[config.mk]
export PLATFORM = asap7
export DESIGN_NAME = exception_source
export DESIGN_NICKNAME = d
export VERILOG_FILES = /design/src/rtl/exception_source.sv
export SDC_FILE = /design/constraint.sdc
export NUM_CORES = 1
export LEC_CHECK = 0
export BUFFER_PORTS_ARGS = -buffer_cell BUFx2_ASAP7_75t_R
export CAP_MARGIN = 20
export CORE_ASPECT_RATIO = 1.1
export CORE_MARGIN = 2
export CORE_UTILIZATION = 37
export CORNER = WC
export DETAILED_ROUTE_END_ITERATION = 6
export GPL_TIMING_DRIVEN = 0
export PLACE_DENSITY = 0.88
export SETUP_SLACK_MARGIN = 40.0
export SYNTH_ARGS = -nofsm -noshare
export SYNTH_HDL_FRONTEND = slang
export SYNTH_SLANG_ARGS = --single-unit
export TNS_END_PERCENT = 5
[constraint.sdc]
# times in ps, capacitances in fF
create_clock -name clk -period 320 [get_ports clk]
set_input_delay 16 -clock clk [delete_from_list [all_inputs] [get_ports clk]]
set_output_delay 16 -clock clk [all_outputs]
set_load 3 [all_outputs]
[src/rtl/exception_source.sv]
// exception_source: in-order exception report queue toward GC; EXCEPTION_SOURCE_TVAL_EN adds trap-value storage
module exception_source #(
  parameter int DEPTH = 2,
  parameter int UNIT_INDEX = 0,
  parameter int ID_WIDTH = 3,
  parameter int CODE_WIDTH = 5,
  parameter int NUM_EXCEPTION_SOURCES = 4,
  localparam int PW = $clog2(DEPTH) + 1,
  localparam int UW = NUM_EXCEPTION_SOURCES > 1 ? $clog2(NUM_EXCEPTION_SOURCES) : 1
) (
  input  logic                  clk,
  input  logic                  rst,
  input  logic                  report_valid,
  output logic                  report_ready,
  input  logic [ID_WIDTH-1:0]   report_id,
  input  logic [CODE_WIDTH-1:0] report_code,
  input  logic [31:0]           report_tval,
  input  logic                  discard_active,
  input  logic                  clear,
  output logic                  exc_valid,
  output logic [ID_WIDTH-1:0]   exc_id,
  output logic [CODE_WIDTH-1:0] exc_code,
  output logic [31:0]           exc_tval,
  input  logic                  exc_ack,
  output logic                  table_we,
  output logic [ID_WIDTH-1:0]   table_id,
  output logic [UW-1:0]         table_unit,
  output logic [PW-1:0]         pending_count
);
  typedef enum logic [1:0] {IDLE, PENDING, DISCARD} state_t;
  state_t state_q, state_d;
  logic [PW-1:0] wr_q, wr_d, rd_q, rd_d;
  logic [PW-2:0] wr_idx, rd_idx;
  logic fresh_q, fresh_d;
  logic table_we_q, table_we_d;
  logic [ID_WIDTH-1:0] table_id_q, table_id_d;
  logic [ID_WIDTH-1:0] id_q [DEPTH];
  logic [ID_WIDTH-1:0] id_d [DEPTH];
  logic [CODE_WIDTH-1:0] code_q [DEPTH];
  logic [CODE_WIDTH-1:0] code_d [DEPTH];
  logic full, empty, ack, push;
  // queue control, handshake and state sequencing; an ack flushes the queue and drops any same-cycle report
  always_comb begin
    wr_idx = wr_q[PW-2:0];
    rd_idx = rd_q[PW-2:0];
    empty = wr_q == rd_q;
    full = (wr_q[PW-1] != rd_q[PW-1]) && (wr_idx == rd_idx);
    ack = state_q == PENDING && exc_ack;
    report_ready = state_q == DISCARD || !full || ack;
    push = report_valid && report_ready && !clear && state_q != DISCARD && !ack;
    wr_d = (clear || ack) ? '0 : push ? wr_q + 1'b1 : wr_q;
    rd_d = (clear || ack) ? '0 : rd_q;
    fresh_d = ack && !clear;
    state_d = clear ? IDLE
            : ack ? DISCARD
            : (state_q == IDLE && push) ? PENDING
            : (state_q == DISCARD && !fresh_q && !discard_active) ? IDLE
            : state_q;
    table_we_d = push;
    table_id_d = report_id;
  end
  // entry storage written at the tail
  always_comb begin
    id_d = id_q;
    code_d = code_q;
    if (push) id_d[wr_idx] = report_id;
    if (push) code_d[wr_idx] = report_code;
  end
  // presentation of the head entry; zero while empty
  always_comb begin
    exc_valid = state_q == PENDING;
    exc_id = empty ? '0 : id_q[rd_idx];
    exc_code = empty ? '0 : code_q[rd_idx];
    table_we = table_we_q;
    table_id = table_id_q;
    table_unit = UW'(UNIT_INDEX);
    pending_count = wr_q - rd_q;
  end
  // state, pointer, table-write and storage registers
  always_ff @(posedge clk) begin
    if (rst) begin
      state_q <= IDLE;
      wr_q <= '0;
      rd_q <= '0;
      fresh_q <= 1'b0;
      table_we_q <= 1'b0;
      table_id_q <= '0;
      id_q <= '{default: '0};
      code_q <= '{default: '0};
    end else begin
      state_q <= state_d;
      wr_q <= wr_d;
      rd_q <= rd_d;
      fresh_q <= fresh_d;
      table_we_q <= table_we_d;
      table_id_q <= table_id_d;
      id_q <= id_d;
      code_q <= code_d;
    end
  end
`ifdef EXCEPTION_SOURCE_TVAL_EN
  logic [31:0] tval_q [DEPTH];
  logic [31:0] tval_d [DEPTH];
  // trap-value storage alongside each entry
  always_comb begin
    tval_d = tval_q;
    if (push) tval_d[wr_idx] = report_tval;
    exc_tval = empty ? '0 : tval_q[rd_idx];
  end
  // trap-value registers
  always_ff @(posedge clk) begin
    if (rst) tval_q <= '{default: '0};
    else tval_q <= tval_d;
  end
`else
  logic unused_tval;
  assign unused_tval = ^report_tval;
  assign exc_tval = '0;
`endif
endmodule

==> results of run 1 <==
-- final cells by class --
cell class / instances / area [um^2]
Timing Repair Buffer: 40 / 2.96
Clock buffer: 4 / 0.423
Fill cell: 222 / 17.3
Inverter: 20 / 0.933
Tie cell: 34 / 1.49
Buffer: 38 / 3.00
Sequential cell: 17 / 4.96
Multi-Input combinational cell: 56 / 6.07
Tap cell: 48 / 1.40
-- critical path, stage by stage, from the launching register on --
cell	delay, ps
DFFHQNx1_ASAP7_75t_R	93
INVx2_ASAP7_75t_R	26
OR3x2_ASAP7_75t_R	59
BUFx6f_ASAP7_75t_R	29
AND4x1_ASAP7_75t_R	24
INVx1_ASAP7_75t_R	13
BUFx3_ASAP7_75t_R	30
-- cell usage after synthesis (all sizes together) --
library cell	count	area share
NAND2	2	0.012
OR4	1	0.0069
AO22	1	0.0088
TIELO	1	0.0029
OR3	3	0.019
AND2	8	0.047
INV	20	0.061
AND3	4	0.024
AO21	4	0.024
AOI211	5	0.059
AND4	11	0.077
OA21	1	0.0069
NOR2	12	0.071
DFFHQN	17	0.33
AO31	1	0.016
OA211	2	0.016
NAND3	1	0.020
BUF	38	0.20
-- what timing repair did --
item | CTS | global route
pin swaps | 2 | 1
endpoints found under the hold margin | 13 | 1
setup buffers | 5 | 1
hold buffers | 5 | 1
gates resized for setup | 5 | 2
endpoints found under the setup margin | 22 | 23
-- per-layer routing --
metal  wire length (um)  share of wire  vias up  track usage
M2                  125           0.36      520       0.0817
M5                   33          0.094        0       0.0212
M6                    0              0        0            0
M3                  144           0.41       85       0.0721
M4                   49           0.14       32       0.0282
M1                    -              -      510            -
M7                    0              0        -            0
-- state kept, by name, indices dropped and copies added, names as in the netlist --
signal and flops:
code_q 5, fresh_q 1, id_q 3, state_q 2, table_id 3, table_we 1, wr_q 2
-- per-stage QoR --
step | TNS (ps) | total power, mW | std cells | hold WS [ps]
floorplan | 0 | 0.0782 | 165 | 28.5
global placement | -8.02 | 0.0826 | 241 | 41.1
detailed placement | -14.6 | 0.0828 | 241 | 41.8
CTS | -194 | 0.116 | 255 | 0.158
global route | -338 | 0.121 | 257 | 0.403
finish | -102 | 0.116 | 257 | 3.49
-- power groups by stage --
stage / sequential (mW) / clock [mW] / combinational, mW
after CTS: 0.0537 / 0.0336 / 0.0283
after floorplan: 0.0556 / 0 / 0.0226
after global routing: 0.0538 / 0.0360 / 0.0308
final: 0.0537 / 0.0334 / 0.0289
after global placement: 0.0557 / 0 / 0.0268
after detailed placement: 0.0558 / 0 / 0.0270
-- worst paths after layout --
kind | startpoint | to | depth (start not counted)
worst max-delay path | state_q[1] | report_ready | 6
worst min-delay path | report_id[2] | table_id[2] | 3
worst max register to register | state_q[1] | id_q[3] | 5
worst min register to register | code_q[8] | code_q[8] | 1
-- cell families after synthesis --
logic type / Yosys count
AO/OA/AOI/OAI: 14
AND/OR/NAND/NOR: 42
other: 1
buffers and inverters: 58
flip-flops: 17
==> impl_metrics.env, run 1 <==
export IMPL_outcome="finished, violations left"
export IMPL_failed_checks="negative setup slack"
export IMPL_vias=1147
export IMPL_aggregate_global_routing_overflow=0
export IMPL_synthesis_area_um2=14.9
export IMPL_grt_pass1_wl_um=555
export IMPL_layout_cells_most_common="BUFx2_ASAP7_75t_R"
export IMPL_finalSetupViolations=12
export IMPL_power_leakage_nw=291
export IMPL_ff2ff_setup_slack_ps=-1
export IMPL_io_pins=96
export IMPL_maxClockFrequency_mhz=2810
export IMPL_core_occupancy_in_the_finished_layout=0.552
export IMPL_antenna_left=0
export IMPL_worstSkewPairLatency_ps=66
export IMPL_core_um2=38.5
export IMPL_route_detailed_vias_per_inst=4.46
export IMPL_final_period_minus_worst_setup_slack_ps=356
export IMPL_groute_usage_overall=0.0411
export IMPL_drt_iter0_markers=9
export IMPL_powerDensity_nw_per_um2=5460
export IMPL_grt_max_degree=11
export IMPL_cts_tree="done"
export IMPL_comb_power_share=0.249
export IMPL_preCtsSetupSlack_ps=-9.03
export IMPL_yosysSeqAreaShare=0.334
export IMPL_row_count=24
export IMPL_critPathKind="register to output pin"
export IMPL_detailedPlacementHpwl_um=300
export IMPL_setup_ws_post_layout_ps=-35.8
export IMPL_cp_required_ps=304
export IMPL_detailed_place_area_um2=19.8
export IMPL_routabilityCongestion=0.499
export IMPL_worst_clock_skew_ps=6.04
export IMPL_count_of_clock_tree_sinks=17
export IMPL_cell_variety_after_synth=23
export IMPL_drv_slew=0
export IMPL_cts_reportedPaths_clkPinSlew_ps=48
export IMPL_initial_core_utilization=0.386
export IMPL_port_buffers=28
export IMPL_antenna_diode_count=0
export IMPL_grt_setup_unrepaired="yes"
export IMPL_die_area_um2=107
export IMPL_max_slew_margin_rel=0.769
export IMPL_drive_gt1_frac=0.488
export IMPL_fin_area_um2=21.2
export IMPL_holdCritPathClass="input port to register"
export IMPL_internal_power_uw=82.5
export IMPL_via_count_of_the_first_global_routing_pass=1099
export IMPL_avgRoutedWirePerCell_um=1.37
export IMPL_timing_final_crit_share=1.11
export IMPL_post_synth_xor_area_fraction=0
export IMPL_hold_viol=0
export IMPL_start_kind="register"
export IMPL_power_clock_fraction=0.288
export IMPL_number_of_storage_elements_in_the_synthesis_netlist=17
export IMPL_simple_gate_share_of_the_synthesized_area=0.275
export IMPL_layout_common_cells="74 x BUFx2_ASAP7_75t_R, 34 x TIELOx1_ASAP7_75t_R, 17 x DFFHQNx1_ASAP7_75t_R, 16 x INVx1_ASAP7_75t_R, 12 x NOR2x1_ASAP7_75t_R"
export IMPL_combinational_family_with_the_most_area_after_synthesis="simple AND/OR/NAND/NOR gates"
export IMPL_ir_worst_vdd_mv=1.32
export IMPL_total_switching_power_uw=33.2
export IMPL_dr_pass1_iters=2
export IMPL_area_growth_syn_to_layout_pct=42.9
export IMPL_synth_avg_cell_area_um2=0.113
export IMPL_netSwitchingFraction=0.286
export IMPL_ys_warnings_count=1
export IMPL_wirelength_um=352
export IMPL_cts_inserted_buffers=3
export IMPL_cts_htree_levels=1
export IMPL_postSynthCellCount=132
export IMPL_crit_arrival_ps=340
export IMPL_seq_power_share=0.463
export IMPL_fin_nets=256
export IMPL_drcViolationCount=0
export IMPL_synth_compound_area_frac=0.130
export IMPL_clock_path_buffers=2
export IMPL_worst_slew_pin_slew_ps=73.9
export IMPL_floorplan_die_width_um=10.0
export IMPL_setup_worst_path_end_class="output pin"
export IMPL_crit_fanout=4
export IMPL_synth_fa_ha_area_frac=0
export IMPL_cts_root_buf="BUFx2_ASAP7_75t_R"
export IMPL_fp_dieH_um=10.6
export IMPL_maxCapViolCount=0
(Power assumes the default switching activity.)
==> run 2, diff against run 1 <==
--- a/config.mk
+++ b/config.mk
@@ -8,12 +8,12 @@
 export BUFFER_PORTS_ARGS = -buffer_cell BUFx2_ASAP7_75t_R
 export CAP_MARGIN = 20
 export CORE_ASPECT_RATIO = 1.1
-export CORE_MARGIN = 2
-export CORE_UTILIZATION = 37
+export CORE_MARGIN = 2.5
+export CORE_UTILIZATION = 30
 export CORNER = WC
 export DETAILED_ROUTE_END_ITERATION = 6
 export GPL_TIMING_DRIVEN = 0
-export PLACE_DENSITY = 0.88
+export PLACE_DENSITY = 0.76
 export SETUP_SLACK_MARGIN = 40.0
 export SYNTH_ARGS = -nofsm -noshare
 export SYNTH_HDL_FRONTEND = slang
==> run 2 against run 1 <==
  * Critical endpoint unchanged
  * Utilization down 9.7 points
  * The flow still finishes with violations (negative setup slack)
  * Count of clock-buffer cells in the layout stayed put
  * Clock skew down 0.28 ps
==> impl_metrics.env, run 2 (synthesis gave the netlist of run 1 again) <==
export IMPL_max_slew_margin_rel=0.776
export IMPL_registers_top_by_ff_count="code_q"
export IMPL_hold_viol=0
export IMPL_cp_required_ps=304
export IMPL_fin_nets=256
export IMPL_outcome="finished, violations left"
export IMPL_power_leakage_nw=286
export IMPL_post_layout_total_power_uw=107
export IMPL_critPathKind="register to output pin"
export IMPL_wirelength_um=379
export IMPL_via_count_of_the_first_global_routing_pass=1136
export IMPL_drv_slew=0
export IMPL_worst_slew_pin_slew_ps=71.7
export IMPL_detailedPlacementHpwl_um=326
export IMPL_maxCapViolCount=0
export IMPL_layout_cells_most_common="BUFx2_ASAP7_75t_R"
export IMPL_timing_critical_path_slowest_cell_delay_ps=108
export IMPL_fp_dieH_um=12.4
export IMPL_worst_clock_skew_ps=5.76
export IMPL_vias=1129
export IMPL_powerDensity_nw_per_um2=5040
export IMPL_path_cells="OR3x2, BUFx6f, AND4x1, INVx1, BUFx3"
export IMPL_final_period_minus_worst_setup_slack_ps=351
export IMPL_cts_root_buf="BUFx2_ASAP7_75t_R"
export IMPL_finalNonFillerCells=261
export IMPL_dr_pass1_iters=4
export IMPL_setup_ws_post_layout_ps=-31.2
export IMPL_drcViolationCount=0
export IMPL_avgRoutedWirePerCell_um=1.45
export IMPL_critical_path_n_buffers_inverters=3
export IMPL_cell_count_after_placement=245
export IMPL_crit_path_start="state_q[0]"
export IMPL_cts_reportedPaths_clkPinSlew_ps=45
export IMPL_io_pins=96
export IMPL_initial_core_utilization=0.319
export IMPL_hold_path_startpoint="clear"
export IMPL_timing_final_crit_share=1.10
export IMPL_floorplan_die_width_um=11.7
export IMPL_start_kind="register"
export IMPL_drive_gt1_frac=0.483
export IMPL_grt_pass1_wl_um=581
export IMPL_timing_critical_path_max_delay_family="flip-flops"
export IMPL_finalSetupViolations=19
export IMPL_grt_max_degree=10
export IMPL_fillerInstances=259
export IMPL_cts_htree_levels=1
export IMPL_antenna_diode_count=0
export IMPL_port_buffers=28
export IMPL_holdCritPathClass="input port to register"
export IMPL_row_count=26
export IMPL_layout_common_cells="77 x BUFx2_ASAP7_75t_R, 34 x TIELOx1_ASAP7_75t_R, 17 x INVx1_ASAP7_75t_R, 17 x DFFHQNx1_ASAP7_75t_R, 12 x NOR2x1_ASAP7_75t_R"
export IMPL_groute_usage_overall=0.0323
export IMPL_count_of_clock_tree_sinks=17
export IMPL_cts_tree="done"
export IMPL_routabilityCongestion=0.475
export IMPL_r2r_start="state_q[0]"
export IMPL_grt_setup_unrepaired="yes"
export IMPL_failed_checks="negative setup slack"
export IMPL_worstSkewPairLatency_ps=64
export IMPL_setup_worst_path_end_class="output pin"
export IMPL_largest_register_ffs=5
export IMPL_crit_fanout=4
export IMPL_drt_iter0_markers=24
export IMPL_clock_path_buffers=2
export IMPL_fin_worst_hold_slack_ps=1.92
export IMPL_critical_path_slowest_cell="DFFHQNx1_ASAP7_75t_R"
export IMPL_crit_arrival_ps=335
export IMPL_aggregate_global_routing_overflow=0
export IMPL_ir_worst_vdd_mv=1.38
export IMPL_die_area_um2=145
export IMPL_core_um2=46.6
export IMPL_route_detailed_vias_per_inst=4.33
export IMPL_area_growth_syn_to_layout_pct=42.5
export IMPL_maxClockFrequency_mhz=2850
export IMPL_cts_inserted_buffers=3
export IMPL_antenna_left=0
[run 2: path summary, 6_finish.rpt]
check            endpoint  slack (ps)  cells after the start
max          report_ready         -31                      5
min            state_q[0]           2                      3
max reg2reg     code_q[7]          -5                      5
min reg2reg     code_q[6]          89                      1
[run 2: per-layer routing]
layer  global-route usage  vias to the layer above  routed length (um)
M4                 0.0425                       30                  95
M5                 0.0199                        0                  43
M3                 0.0477                       96                 123
M2                 0.0540                      492                 116
M7                      0                        -                   0
M6                      0                        0                   0
M1                      -                      511                   -
[run 2: power by group]
| group | total (mW) | leakage [nW] | switching, mW | internal, mW |
|---|---|---|---|---|
| Combinational | 0.0287 | 237 | 0.0158 | 0.0126 |
| Clock | 0.0243 | 3.77 | 0.0144 | 0.00989 |
| Sequential | 0.0537 | 45.8 | 0.00166 | 0.0520 |
| Total | 0.107 | 286 | 0.0319 | 0.0745 |
[run 2: metrics by stage]
| stage | utilization | setup WS (ps) | area [um^2] | TNS, ps |
|---|---|---|---|---|
| 6_report | 0.454 | -31.2 | 21.2 | -74.6 |
| 5_1_grt | 0.454 | -44.0 | 21.2 | -362 |
| 4_1_cts | 0.454 | -34.3 | 21.2 | -142 |
| 3_5_place_dp | 0.427 | -8.22 | 19.9 | -10.5 |
| 3_3_place_gp | 0.427 | -8.88 | 19.9 | -10.9 |
| 2_1_floorplan | - | 11.1 | 16.4 | 0 |
[run 2: layout make-up]
| cell class | instances | area (um^2) | area share |
|---|---|---|---|
| Multi-Input combinational cell | 56 | 6.07 | 0.287 |
| Sequential cell | 17 | 4.96 | 0.234 |
| Buffer | 38 | 3.00 | 0.142 |
| Timing Repair Buffer | 40 | 2.93 | 0.138 |
| Tap cell | 52 | 1.52 | 0.0716 |
| Tie cell | 34 | 1.49 | 0.0702 |
| Inverter | 20 | 0.919 | 0.0434 |
| Clock buffer | 4 | 0.292 | 0.0138 |
[run 2: worst register-to-register path, stage by stage, from the launching register on]
cell                  delay (ps)
DFFHQNx1_ASAP7_75t_R         108
OR3x2_ASAP7_75t_R             67
BUFx6f_ASAP7_75t_R            29
BUFx2_ASAP7_75t_R             42
AND4x1_ASAP7_75t_R            35
AOI211x1_ASAP7_75t_R          21
[run 2: repair_timing]
action                     4_1_cts  5_1_grt
gates cloned                     0        0
setup buffers                    7        0
pin swaps                        3        0
resized for setup                4        0
hold endpoints to repair        12        0
setup endpoints to repair       22       24
hold buffers                     5        0
